### config.mk
export PLATFORM = asap7
export DESIGN_NAME = reg_file_sb
export DESIGN_NICKNAME = d
export VERILOG_FILES = /design/src/rtl/reg_file_sb_pkg.sv /design/src/rtl/reg_file_sb_scoreboard.sv /design/src/rtl/reg_file_sb.sv
export SDC_FILE = /design/constraint.sdc
export NUM_CORES = 2
export LEC_CHECK = 0
export ABC_AREA = 1
export BUFFER_PORTS_ARGS = -buffer_cell BUFx2_ASAP7_75t_R
export CORE_UTILIZATION = 49
export CORNER = TC
export DETAILED_ROUTE_END_ITERATION = 8
export HOLD_SLACK_MARGIN = 5.0
export PLACE_DENSITY = 0.67
export SETUP_SLACK_MARGIN = 2.0
export SYNTH_ARGS = -nofsm -noshare
export SYNTH_HDL_FRONTEND = slang
export SYNTH_HIERARCHICAL = 1
export SYNTH_MINIMUM_KEEP_SIZE = 0
export SYNTH_SLANG_ARGS = --single-unit
export TNS_END_PERCENT = 1
### constraint.sdc
# times in ps, capacitances in fF
create_clock -name clk -period 900 [get_ports clk]
set_input_delay 180 -clock clk [delete_from_list [all_inputs] [get_ports clk]]
set_output_delay 180 -clock clk [all_outputs]
set_load 1 [all_outputs]
### src/rtl/reg_file_sb_pkg.sv
// Shared defaults for the scoreboarded register file: geometry and the
// hardwired zero-register address.
package reg_file_sb_pkg;

    localparam int DEF_WIDTH  = 32;
    localparam int DEF_SIZE   = 5;
    localparam int DEF_NUM_RD = 2;
    localparam int ZERO_REG   = 0;

endpackage

### src/rtl/reg_file_sb_scoreboard.sv
// Pending-write scoreboard: one busy bit per register, reserve acceptance and a registered pending count.
// rsv_ok_o is combinational; busy bits and the count update on the next clk edge. No backpressure.
module reg_file_sb_scoreboard
    import reg_file_sb_pkg::*;
#(
    parameter int SIZE = DEF_SIZE
) (
    input  logic                  clk,
    input  logic                  reset,
    input  logic                  we_i,
    input  logic [SIZE-1:0]       wa_i,
    input  logic                  rsv_i,
    input  logic [SIZE-1:0]       rsv_addr_i,
    output logic                  rsv_ok_o,
    output logic [(1<<SIZE)-1:0]  busy_o,
    output logic [SIZE:0]         pending_cnt_o
);

    localparam int              NREG      = 1 << SIZE;
    localparam logic [SIZE-1:0] ZERO_ADDR = SIZE'(ZERO_REG);
    localparam logic [SIZE:0]   CNT_ONE   = {{SIZE{1'b0}}, 1'b1};

    logic [NREG-1:0] busy_q;
    logic [NREG-1:0] busy_d;
    logic [SIZE:0]   cnt_q;
    logic [SIZE:0]   cnt_d;
    logic            wr_nz;
    logic            rsv_set;
    logic            cnt_inc;
    logic            cnt_dec;

    assign wr_nz    = we_i && (wa_i != ZERO_ADDR);
    // A write landing in the same cycle frees the slot, so the reserve may chain onto it.
    assign rsv_ok_o = rsv_i && ((rsv_addr_i == ZERO_ADDR) || !busy_q[rsv_addr_i] ||
                                (we_i && (wa_i == rsv_addr_i)));
    assign rsv_set  = rsv_ok_o && (rsv_addr_i != ZERO_ADDR);

    always_comb begin
        busy_d = busy_q;
        if (wr_nz)
            busy_d[wa_i] = 1'b0;
        if (rsv_set)
            busy_d[rsv_addr_i] = 1'b1;
        busy_d[0] = 1'b0;

        // A clear that is immediately re-reserved leaves the bit set: no decrement.
        cnt_inc = rsv_set && !busy_q[rsv_addr_i];
        cnt_dec = wr_nz && busy_q[wa_i] && !(rsv_set && (rsv_addr_i == wa_i));

        cnt_d = cnt_q;
        if (cnt_inc && !cnt_dec)
            cnt_d = cnt_q + CNT_ONE;
        else if (cnt_dec && !cnt_inc)
            cnt_d = cnt_q - CNT_ONE;
    end

    always_ff @(posedge clk or negedge reset) begin
        if (!reset) begin
            busy_q <= '0;
            cnt_q  <= '0;
        end else begin
            busy_q <= busy_d;
            cnt_q  <= cnt_d;
        end
    end

    assign busy_o        = busy_q;
    assign pending_cnt_o = cnt_q;

endmodule

### src/rtl/reg_file_sb.sv
// Register file with hardwired r0, NUM_RD combinational read ports and a pending-write scoreboard.
// Reads zero latency, writes visible next cycle (same cycle via bypass when REG_FILE_SB_BYPASS_EN is defined); no backpressure.
module reg_file_sb
    import reg_file_sb_pkg::*;
#(
    parameter int WIDTH  = DEF_WIDTH,
    parameter int SIZE   = DEF_SIZE,
    parameter int NUM_RD = DEF_NUM_RD
) (
    input  logic                    clk,
    input  logic                    reset,
    input  logic                    we_i,
    input  logic [SIZE-1:0]         wa_i,
    input  logic [WIDTH-1:0]        wd_i,
    input  logic                    rsv_i,
    input  logic [SIZE-1:0]         rsv_addr_i,
    output logic                    rsv_ok_o,
    input  logic [NUM_RD*SIZE-1:0]  rd_addr_i,
    output logic [NUM_RD*WIDTH-1:0] rd_data_o,
    output logic [NUM_RD-1:0]       rd_busy_o,
    output logic [SIZE:0]           pending_cnt_o
);

    localparam int              NREG      = 1 << SIZE;
    localparam logic [SIZE-1:0] ZERO_ADDR = SIZE'(ZERO_REG);

    logic [WIDTH-1:0] mem_q [NREG];
    logic [NREG-1:0]  busy;
    logic             wr_nz;

    assign wr_nz = we_i && (wa_i != ZERO_ADDR);

    reg_file_sb_scoreboard #(
        .SIZE          (SIZE)
    ) u_scoreboard (
        .clk           (clk),
        .reset         (reset),
        .we_i          (we_i),
        .wa_i          (wa_i),
        .rsv_i         (rsv_i),
        .rsv_addr_i    (rsv_addr_i),
        .rsv_ok_o      (rsv_ok_o),
        .busy_o        (busy),
        .pending_cnt_o (pending_cnt_o)
    );

    // r0 is never written, so it holds its reset value of zero forever.
    always_ff @(posedge clk or negedge reset) begin
        if (!reset) begin
            for (int i = 0; i < NREG; i++)
                mem_q[i] <= '0;
        end else if (wr_nz) begin
            mem_q[wa_i] <= wd_i;
        end
    end

    for (genvar k = 0; k < NUM_RD; k++) begin : g_rd
        logic [SIZE-1:0] ra;
        assign ra = rd_addr_i[k*SIZE +: SIZE];
`ifdef REG_FILE_SB_BYPASS_EN
        logic byp;
        assign byp = wr_nz && (wa_i == ra);
        assign rd_data_o[k*WIDTH +: WIDTH] = byp ? wd_i : mem_q[ra];
        assign rd_busy_o[k]                = byp ? 1'b0 : busy[ra];
`else
        assign rd_data_o[k*WIDTH +: WIDTH] = mem_q[ra];
        assign rd_busy_o[k]                = busy[ra];
`endif
    end

endmodule

### asap7_excerpts/config.mk
# Some lines of asap7/config.mk
# A value set with ?= is a default, which the design's own settings replace.
export DONT_USE_CELLS          = *x1p*_ASAP7* *xp*_ASAP7*
export DONT_USE_CELLS          += SDF* ICG*
export IO_PLACER_H             ?= M4
export IO_PLACER_V             ?= M5
export MIN_ROUTING_LAYER       ?= M2
export MIN_CLK_ROUTING_LAYER   ?= M4
export MAX_ROUTING_LAYER       ?= M7
### asap7_excerpts/tech.lef
# Some lines of asap7/lef/asap7_tech_1x_201209.lef
LAYER M2
  TYPE ROUTING ;
  DIRECTION HORIZONTAL ;
  WIDTH 0.018 ;
  PITCH 0.045 0.036 ;
END M2
LAYER M3
  TYPE ROUTING ;
  DIRECTION VERTICAL ;
  PITCH 0.036 ;
  WIDTH 0.018 ;
END M3
LAYER M4
  TYPE ROUTING ;
  DIRECTION HORIZONTAL ;
  PITCH 0.048 ;
  WIDTH 0.024 ;
END M4
LAYER M5
  TYPE ROUTING ;
  DIRECTION VERTICAL ;
  PITCH 0.048 ;
  WIDTH 0.024 ;
END M5
LAYER M6
  TYPE ROUTING ;
  DIRECTION HORIZONTAL ;
  PITCH 0.064 ;
  WIDTH 0.032 ;
END M6
LAYER M7
  TYPE ROUTING ;
  DIRECTION VERTICAL ;
  PITCH 0.064 ;
  WIDTH 0.032 ;
  TYPE ROUTING ;
  DIRECTION VERTICAL ;
END M7
# Some lines of asap7/lef/asap7sc7p5t_28_R_1x_220121a.lef
SITE asap7sc7p5t
  CLASS CORE ;
  SIZE 0.054 BY 0.270 ;
END asap7sc7p5t
### asap7_excerpts/setRC.tcl
# Some lines of asap7/setRC.tcl
# kohm/um and fF/um, for estimates until the routed wires are extracted.
set_layer_rc -layer M2 -resistance 4.62311E-02 -capacitance 1.84542E-01
set_layer_rc -layer M3 -resistance 3.63251E-02 -capacitance 1.53955E-01
set_layer_rc -layer M4 -resistance 2.03083E-02 -capacitance 1.89434E-01
set_layer_rc -layer M5 -resistance 1.93005E-02 -capacitance 1.71593E-01
set_layer_rc -layer M6 -resistance 1.18619E-02 -capacitance 1.76146E-01
set_layer_rc -layer M7 -resistance 1.25311E-02 -capacitance 1.47030E-01
set_wire_rc -signal -resistance 3.23151E-02 -capacitance 1.73323E-01
set_wire_rc -clock -resistance 5.13971E-02 -capacitance 1.44549E-01
### asap7_excerpts/cells.lib
/* Excerpt of the cell library that the flow read, with its values unchanged. It holds, for a
   selection of cell families, the type with the most total area after synthesis. It also covers
   part of the worst setup path after layout. Delay tables are given for some arcs of that path, cut
   to the rows and columns near its slews and loads. Further tables are examples, with their first
   few index points only. All files have the units and conditions of the first. Everything else is
   left out. */
/* asap7/lib/NLDM/asap7sc7p5t_AO_RVT_TT_nldm_211120.lib.gz */
library (asap7sc7p5t_AO_RVT_TT_nldm_211120) {
  delay_model : table_lookup;
  capacitive_load_unit (1,ff);
  leakage_power_unit : "1pW";
  time_unit : "1ps";
  voltage_unit : "1V";
  nom_temperature : 25;
  nom_voltage : 0.7;
  operating_conditions (PVT_0P7V_25C) {
    process : 1;
    temperature : 25;
    voltage : 0.7;
  }
  lu_table_template (delay_template_7x7_x1) {
    variable_1 : input_net_transition;
    variable_2 : total_output_net_capacitance;
  }
  cell (AOI21x1_ASAP7_75t_R) {
    area : 0.11664;
    pin (Y) {
      direction : output;
      function : "(!A1 * !B) + (!A2 * !B)";
      timing () {
        related_pin : "A1";
        timing_sense : negative_unate;
        timing_type : combinational;
        cell_fall (delay_template_7x7_x1) {
          index_1 ("20, 40, 80");
          index_2 ("0.36, 0.72, 1.44");
          values ( \
            "10.8871, 12.3065, 14.8763", \
            "13.9507, 15.9235, 19.3821", \
            "17.9599, 20.5863, 25.2465" \
          );
        }
      }
    }
    pin (A1) {
      direction : input;
      capacitance : 1.11252;
      rise_capacitance : 1.09883;
      fall_capacitance : 1.11252;
    }
    pin (A2) {
      direction : input;
      capacitance : 0.963289;
      rise_capacitance : 0.963289;
      fall_capacitance : 0.962465;
    }
    pin (B) {
      direction : input;
      capacitance : 1.13437;
      rise_capacitance : 1.13437;
      fall_capacitance : 1.1324;
    }
  }
}
/* asap7/lib/NLDM/asap7sc7p5t_INVBUF_RVT_TT_nldm_220122.lib.gz */
library (asap7sc7p5t_INVBUF_RVT_TT_nldm_211120) {
  lu_table_template (delay_template_7x7_x1) {
    variable_1 : input_net_transition;
    variable_2 : total_output_net_capacitance;
  }
  cell (BUFx3_ASAP7_75t_R) {
    area : 0.08748;
    pin (Y) {
      direction : output;
      function : "A";
      timing () {
        related_pin : "A";
        timing_sense : positive_unate;
        timing_type : combinational;
        cell_rise (delay_template_7x7_x1) {
          index_1 ("5, 10");
          index_2 ("23.04, 46.08, 92.16");
          values ( \
            "45.2127, 75.7325, 136.685", \
            "46.9681, 77.5072, 138.462" \
          );
        }
      }
    }
    pin (A) {
      direction : input;
      capacitance : 0.62959;
      rise_capacitance : 0.62959;
      fall_capacitance : 0.629566;
    }
  }
}
/* asap7/lib/NLDM/asap7sc7p5t_OA_RVT_TT_nldm_211120.lib.gz */
library (asap7sc7p5t_OA_RVT_TT_nldm_211120) {
  lu_table_template (delay_template_7x7_x1) {
    variable_1 : input_net_transition;
    variable_2 : total_output_net_capacitance;
  }
  cell (OAI21x1_ASAP7_75t_R) {
    area : 0.11664;
    leakage_power () {
      value : 140.085;
    }
    pin (Y) {
      direction : output;
      function : "(!A1 * !A2) + (!B)";
      timing () {
        related_pin : "A1";
        timing_sense : negative_unate;
        timing_type : combinational;
        cell_rise (delay_template_7x7_x1) {
          index_1 ("10, 20, 40");
          index_2 ("0.72, 1.44");
          values ( \
            "11.8486, 14.727", \
            "14.9952, 18.023", \
            "19.4931, 23.4895" \
          );
        }
      }
    }
    pin (A1) {
      direction : input;
      capacitance : 1.1124;
      rise_capacitance : 1.1124;
      fall_capacitance : 1.09705;
    }
    pin (A2) {
      direction : input;
      capacitance : 0.952497;
      rise_capacitance : 0.952497;
      fall_capacitance : 0.952422;
    }
    pin (B) {
      direction : input;
      capacitance : 1.25069;
      rise_capacitance : 1.24855;
      fall_capacitance : 1.25069;
    }
  }
}
/* asap7/lib/NLDM/asap7sc7p5t_SEQ_RVT_TT_nldm_220123.lib */
library (asap7sc7p5t_SEQ_RVT_TT_nldm_220123) {
  power_lut_template (passive_power_template_7x1) {
    variable_1 : input_transition_time;
  }
  cell (DFFASRHQNx1_ASAP7_75t_R) {
    area : 0.37908;
    leakage_power () {
      value : 288.555;
    }
    pin (QN) {
      direction : output;
      function : "IQN";
    }
    pin (CLK) {
      direction : input;
      capacitance : 0.462899;
      rise_capacitance : 0.462899;
      fall_capacitance : 0.461096;
      internal_power () {
        when : "(!D * !RESETN * !SETN * !QN)";
        rise_power (passive_power_template_7x1) {
          index_1 ("5, 10, 20");
          values ( \
            "0.267014, 0.264108, 0.259228" \
          );
        }
      }
    }
    pin (D) {
      direction : input;
      capacitance : 0.561679;
      rise_capacitance : 0.561679;
      fall_capacitance : 0.558755;
    }
    pin (RESETN) {
      direction : input;
      capacitance : 0.73979;
      rise_capacitance : 0.73979;
      fall_capacitance : 0.737324;
    }
    pin (SETN) {
      direction : input;
      capacitance : 1.07945;
      rise_capacitance : 1.07724;
      fall_capacitance : 1.07945;
    }
    ff (IQN,IQNN) {
      clear : "!SETN";
      clocked_on : "CLK";
      next_state : "!D";
      preset : "!RESETN";
    }
  }
}
/* asap7/lib/NLDM/asap7sc7p5t_SIMPLE_RVT_TT_nldm_211120.lib.gz */
library (asap7sc7p5t_SIMPLE_RVT_TT_nldm_211120) {
  lu_table_template (delay_template_7x7_x1) {
    variable_1 : input_net_transition;
    variable_2 : total_output_net_capacitance;
  }
  cell (NAND2x1_ASAP7_75t_R) {
    area : 0.08748;
    pin (Y) {
      direction : output;
      function : "(!A) + (!B)";
      timing () {
        related_pin : "B";
        timing_sense : negative_unate;
        timing_type : combinational;
        cell_fall (delay_template_7x7_x1) {
          index_1 ("10, 20, 40, 80");
          index_2 ("0.72, 1.44, 2.88");
          values ( \
            "8.14373, 10.2745, 14.4145", \
            "10.2158, 13.1088, 17.7457", \
            "12.9037, 16.8992, 23.1671", \
            "15.9811, 21.3879, 30.0204" \
          );
        }
      }
    }
    pin (A) {
      direction : input;
      capacitance : 0.990183;
      rise_capacitance : 0.990183;
      fall_capacitance : 0.953971;
    }
    pin (B) {
      direction : input;
      capacitance : 0.990331;
      rise_capacitance : 0.988843;
      fall_capacitance : 0.990331;
    }
  }
  cell (NOR2x1_ASAP7_75t_R) {
    area : 0.08748;
    leakage_power () {
      value : 82.0628;
    }
    pin (Y) {
      direction : output;
      function : "(!A * !B)";
    }
    pin (A) {
      direction : input;
      capacitance : 1.00136;
      rise_capacitance : 0.963743;
      fall_capacitance : 1.00136;
    }
    pin (B) {
      direction : input;
      capacitance : 1.01718;
      rise_capacitance : 1.01718;
      fall_capacitance : 1.01471;
    }
  }
}
* Use of the excerpt's cells after synthesis
Instances and area:
- DFFASRHQNx1 | count 1029, area 390.073 um^2
- OAI21x1 | count 1233, area 143.817 um^2
- NOR2x1 | count 1381, area 120.810 um^2
- NAND2x1 | count 1311, area 114.686 um^2
- AOI21x1 | count 751, area 87.597 um^2
- BUFx3 | count 160, area 13.997 um^2
- other types (33) | count 3137, area 242.567 um^2
- all cells | count 9002, area 1113.548 um^2

* Worst setup path after layout, arc by arc
With extracted wires. A load is pins plus wire; the timer also models wire resistance, so a delay can differ from the table's value at that load.
Launch: path kind input to output, arrival at the input port 180.0 ps
Arcs:
- BUFx3 | timing arc A->Y, transitions rise->rise, input wire delay 0.3 ps, slew at the input 1.0 ps, fanout 15, output load 36.59 fF, cell delay 41.5 ps, output arrival 221.8 ps
- INVx13 | timing arc A->Y, transitions rise->fall, input wire delay 35.2 ps, slew at the input 161.4 ps, fanout 69, output load 109.79 fF, cell delay 51.2 ps, output arrival 308.2 ps
- BUFx10 | timing arc A->Y, transitions fall->fall, input wire delay 68.4 ps, slew at the input 240.1 ps, fanout 62, output load 89.28 fF, cell delay 90.1 ps, output arrival 466.8 ps
- OAI21x1 | timing arc B->Y, transitions fall->rise, input wire delay 43.9 ps, slew at the input 156.1 ps, fanout 1, output load 1.22 fF, cell delay 27.8 ps, output arrival 538.5 ps
- NOR2x1 | timing arc B->Y, transitions rise->fall, input wire delay 0.1 ps, slew at the input 45.8 ps, fanout 1, output load 1.25 fF, cell delay 19.3 ps, output arrival 557.9 ps
- OAI21x1 | timing arc A1->Y, transitions fall->rise, input wire delay 0.1 ps, slew at the input 19.8 ps, fanout 1, output load 1.15 fF, cell delay 16.7 ps, output arrival 574.7 ps
- AOI21x1 | timing arc A1->Y, transitions rise->fall, input wire delay 0.1 ps, slew at the input 25.7 ps, fanout 1, output load 1.21 fF, cell delay 15.2 ps, output arrival 590.0 ps
- OAI21x1 | timing arc A1->Y, transitions fall->rise, input wire delay 0.1 ps, slew at the input 28.8 ps, fanout 1, output load 1.06 fF, cell delay 18.6 ps, output arrival 608.7 ps
- NAND2x1 | timing arc B->Y, transitions rise->fall, input wire delay 0.1 ps, slew at the input 34.3 ps, fanout 1, output load 0.66 fF, cell delay 11.8 ps, output arrival 620.7 ps
- BUFx2 | timing arc A->Y, transitions fall->fall, input wire delay 0.1 ps, slew at the input 13.2 ps, fanout 1, output load 2.74 fF, cell delay 23.8 ps, output arrival 644.5 ps
End of the path: arrival 645.2 ps, data required time 720.0 ps, setup slack 74.8 ps

==> impl_results.md <==
- Status: finished, violations left
- Failing checks: slew limit
- First-pass DRT Iterations: 5
- Share of layout cells above drive strength 1: 13.3%
- H-tree depth: 2
- Max cap viols: 0
- Area Growth Syn to Fin: 5.83%
- DRC Markers: 0
- Syn Area/Cell: 0.124 µm²
- Arr. time, crit path: 645 ps
- Core ar.: 2260 µm²
- Hold WC Path Type: reg2reg
- CP max-delay cell: BUFx10
- WL per Instance: 3.07 µm
- Clock-pin slew on the worst setup and hold paths: 15 ps
- Inserted Diodes: 0
- Vias: 83600
- Ports: 129
- Final Skew: 10.3 ps
- M4 global-route usage: 3.22%
- Count of unique library cells instantiated by Yosys: 39
- Post-synth top area share: 35.0%
- Clock Tree Root: BUFx16f
- Total Neg Setup Slack: 0 ps
- Die width: 49.7 µm
- GP Congestion: 0.586
- Site Rows: 176
- Post-synthesis cell area: 1110 µm²
- Starting Density: 49.2%
- Synth top area cells: DFFASRHQNx1, OAI21x1, NOR2x1
- Hold-fix buffers, CTS: 0
- Critical path type: in2out
- Ys async rst share: 100%
- Kind of end point of the critical path: output port
- GRT Total Usage: 14.8%
- RSZ-0062 raised after global routing: no
- Peak VDD IR: 2450 µV
- Clock sinks: 1029
- Worst Path Buf+Inv: 4
- CP max FO: 69
- Vias in the first global route: 71100
- Post-cts resize count: 0
- Synth area leader: DFFASRHQNx1
- Global route hottest layer: M2
- Post-route minimum period: 825 ps
- Leak pwr: 825 nW
- Final count of negative-setup-slack endpoints: 0
- IO Port Bufs: 128
- GR Overflow Total: 0
- Die height: 49.7 µm
- Final core utilization: 52.1%
- Cell family with most CP delay: buffers and inverters
- Register area share after synthesis: 35.0%
- Grt M2 use: 35.7%
- Largest net degree at the start of global routing: 121
- Die Area: 2470 µm²
- FF-to-FF setup slack: 403 ps
- Post-DP HPWL: 18.7 mm
- Synth warnings: 33
- CP dominant cell by count: OAI21x1
- CP cell instances: BUFx3, INVx13, BUFx10, OAI21x1, NOR2x1, OAI21x1, AOI21x1, OAI21x1, NAND2x1, BUFx2
- Final hold violations: 0
- Post-route ant nets: 0
- WL final: 31.2 mm
- Req. time, crit path: 720 ps
- Crit path largest cell delay: 90 ps
- Pwr dens: 3700 nW/µm²
- Worst-Margin Slew: 467 ps
- CTS tree: done
- Peak Freq: 1210 MHz
- Num CTS Buffers: 60
- Overall power: 4.36 mW
- Register bit count reported by yosys: 1029
- Rel. slew slack: -46.1%
- Avg Vias per Cell: 8.23
- Crit share post-route: 91.7%
- Post-Syn Instances: 9002
- CTS max path bufs: 3
- GR Util M3: 31.5%
- Non-filler cells, final: 10200
- Final #Nets: 9723
- Slew Limit Fails: 90
- Global-route wire length before repair: 45.0 mm
- Crit path launch type: input port
- Iter 0 DRT Violations: 1785
- Clk Latency, worst-skew pair: 105 ps
- DP Cell Count: 10000
- Setup bufs post-CTS: 0
- Top_reg_cell synth: DFFASRHQNx1
path summary, 6_finish.rpt:
| kind | cells past startpoint | from | to |
|---|---|---|---|
| min in group asynchronous | 1 | reset | mem_q[22] |
| max in group asynchronous | 2 | reset | mem_q[523] |
| max reg2reg | 13 | u_scoreboard/busy_o[6] | u_scoreboard/pending_cnt_o[4] |
| min | 2 | mem_q[840] | mem_q[840] |
| max | 10 | rd_addr_i[1] | rd_data_o[1] |
| min reg2reg | 2 | mem_q[840] | mem_q[840] |
per-layer routing:
layer,up-vias,wire length [µm]
M7,-,0
M6,0,3
M5,2,490
M4,388,4260
M3,6176,15800
M2,48100,10600
M1,28900,-
stage by stage:
| step | hold slack (ps) | instance area, µm² | setup WS, ps |
|---|---|---|---|
| after floorplan | 68.2 | 1160 | 358 |
| after global placement | 73.0 | 1140 | 125 |
| after detailed placement | 73.0 | 1140 | 145 |
| after CTS | 73.2 | 1180 | 145 |
| after global routing | 75.0 | 1180 | 64.7 |
| final | 73.3 | 1180 | 74.8 |
layout by cell type (no fill, tap or decap), types with 2 or more instances in the layout:
master,n
NAND3x1,2
NOR2x2,2
NAND2x1,1311
AND2x2,518
OA21x2,272
INVx2,6
XOR2x2,9
NOR3x1,2
AO22x1,16
INVx4,5
TIEHIx1,1029
BUFx2,133
INVx3,7
AO21x1,755
INVx1,840
AOI21x1,751
BUFx4,3
NAND2x2,36
AO32x1,11
BUFx3,106
BUFx10,33
INVx8,6
DFFASRHQNx1,1029
XNOR2x2,3
BUFx6f,61
AND3x1,27
NOR2x1,1381
BUFx16f,5
OAI21x1,1233
OR3x1,24
AOI211x1,5
BUFx8,17
BUFx24,60
worst min-delay path: cells and delay by family, from the launching register on:
kind | cells | cell delay (ps)
simple gates | 1 | 11
flops | 1 | 61
compound gates | 1 | 16
area by class of cell:
class / count / area (µm²)
multi-input combinational: 6365 / 624
clock buffer: 96 / 30.6
fill: 12000 / 1080
timing repair buffer: 322 / 35.2
inverter: 858 / 38.5
tap: 441 / 12.9
sequential: 1029 / 390
clock inverter: 13 / 2.27
tie: 1030 / 45.1
synth_stat cells, types with 2 or more instances:
| library cell | count |
|---|---|
| NOR3x1 | 2 |
| AOI211x1 | 5 |
| AO21x1 | 755 |
| NAND3x1 | 2 |
| NAND2x2 | 36 |
| BUFx4f | 10 |
| AOI21x1 | 751 |
| NAND2x1 | 1311 |
| BUFx6f | 23 |
| BUFx4 | 33 |
| NOR2x2 | 2 |
| AO32x1 | 11 |
| OR3x1 | 24 |
| OAI21x1 | 1233 |
| NOR2x1 | 1381 |
| BUFx12f | 3 |
| AND2x2 | 518 |
| INVx4 | 2 |
| OA21x2 | 272 |
| AND3x1 | 27 |
| XOR2x2 | 9 |
| AO22x1 | 16 |
| INVx2 | 10 |
| BUFx3 | 160 |
| TIEHIx1 | 2 |
| DFFASRHQNx1 | 1029 |
| BUFx5 | 25 |
| XNOR2x2 | 3 |
| INVx1 | 845 |
| BUFx2 | 493 |
cells by family after synthesis:
kind of cell / Yosys count / share of synthesized area [%]
flip-flops: 1029 / 35.0
other: 3 / 0.0118
adder cells (fa/ha/maj): 1 / 0.0183
AO/OA/AOI/OAI: 3046 / 29.6
XOR/XNOR: 12 / 0.173
buffers and inverters: 1605 / 8.93
AND/OR/NAND/NOR: 3306 / 26.2
report_power, final:
group | total, mW | internal [mW] | switching, mW
Sequential | 1.59 | 1.46 | 0.137
Combinational | 1.49 | 0.578 | 0.916
Clock | 1.28 | 0.756 | 0.521
sequential cells by signal, summed over array words and instances, names as in the netlist:
name and flops:
mem_q 992, u_scoreboard/busy_o 31, u_scoreboard/pending_cnt_o 6
No activity file was read; power rests on OpenSTA's default activity.
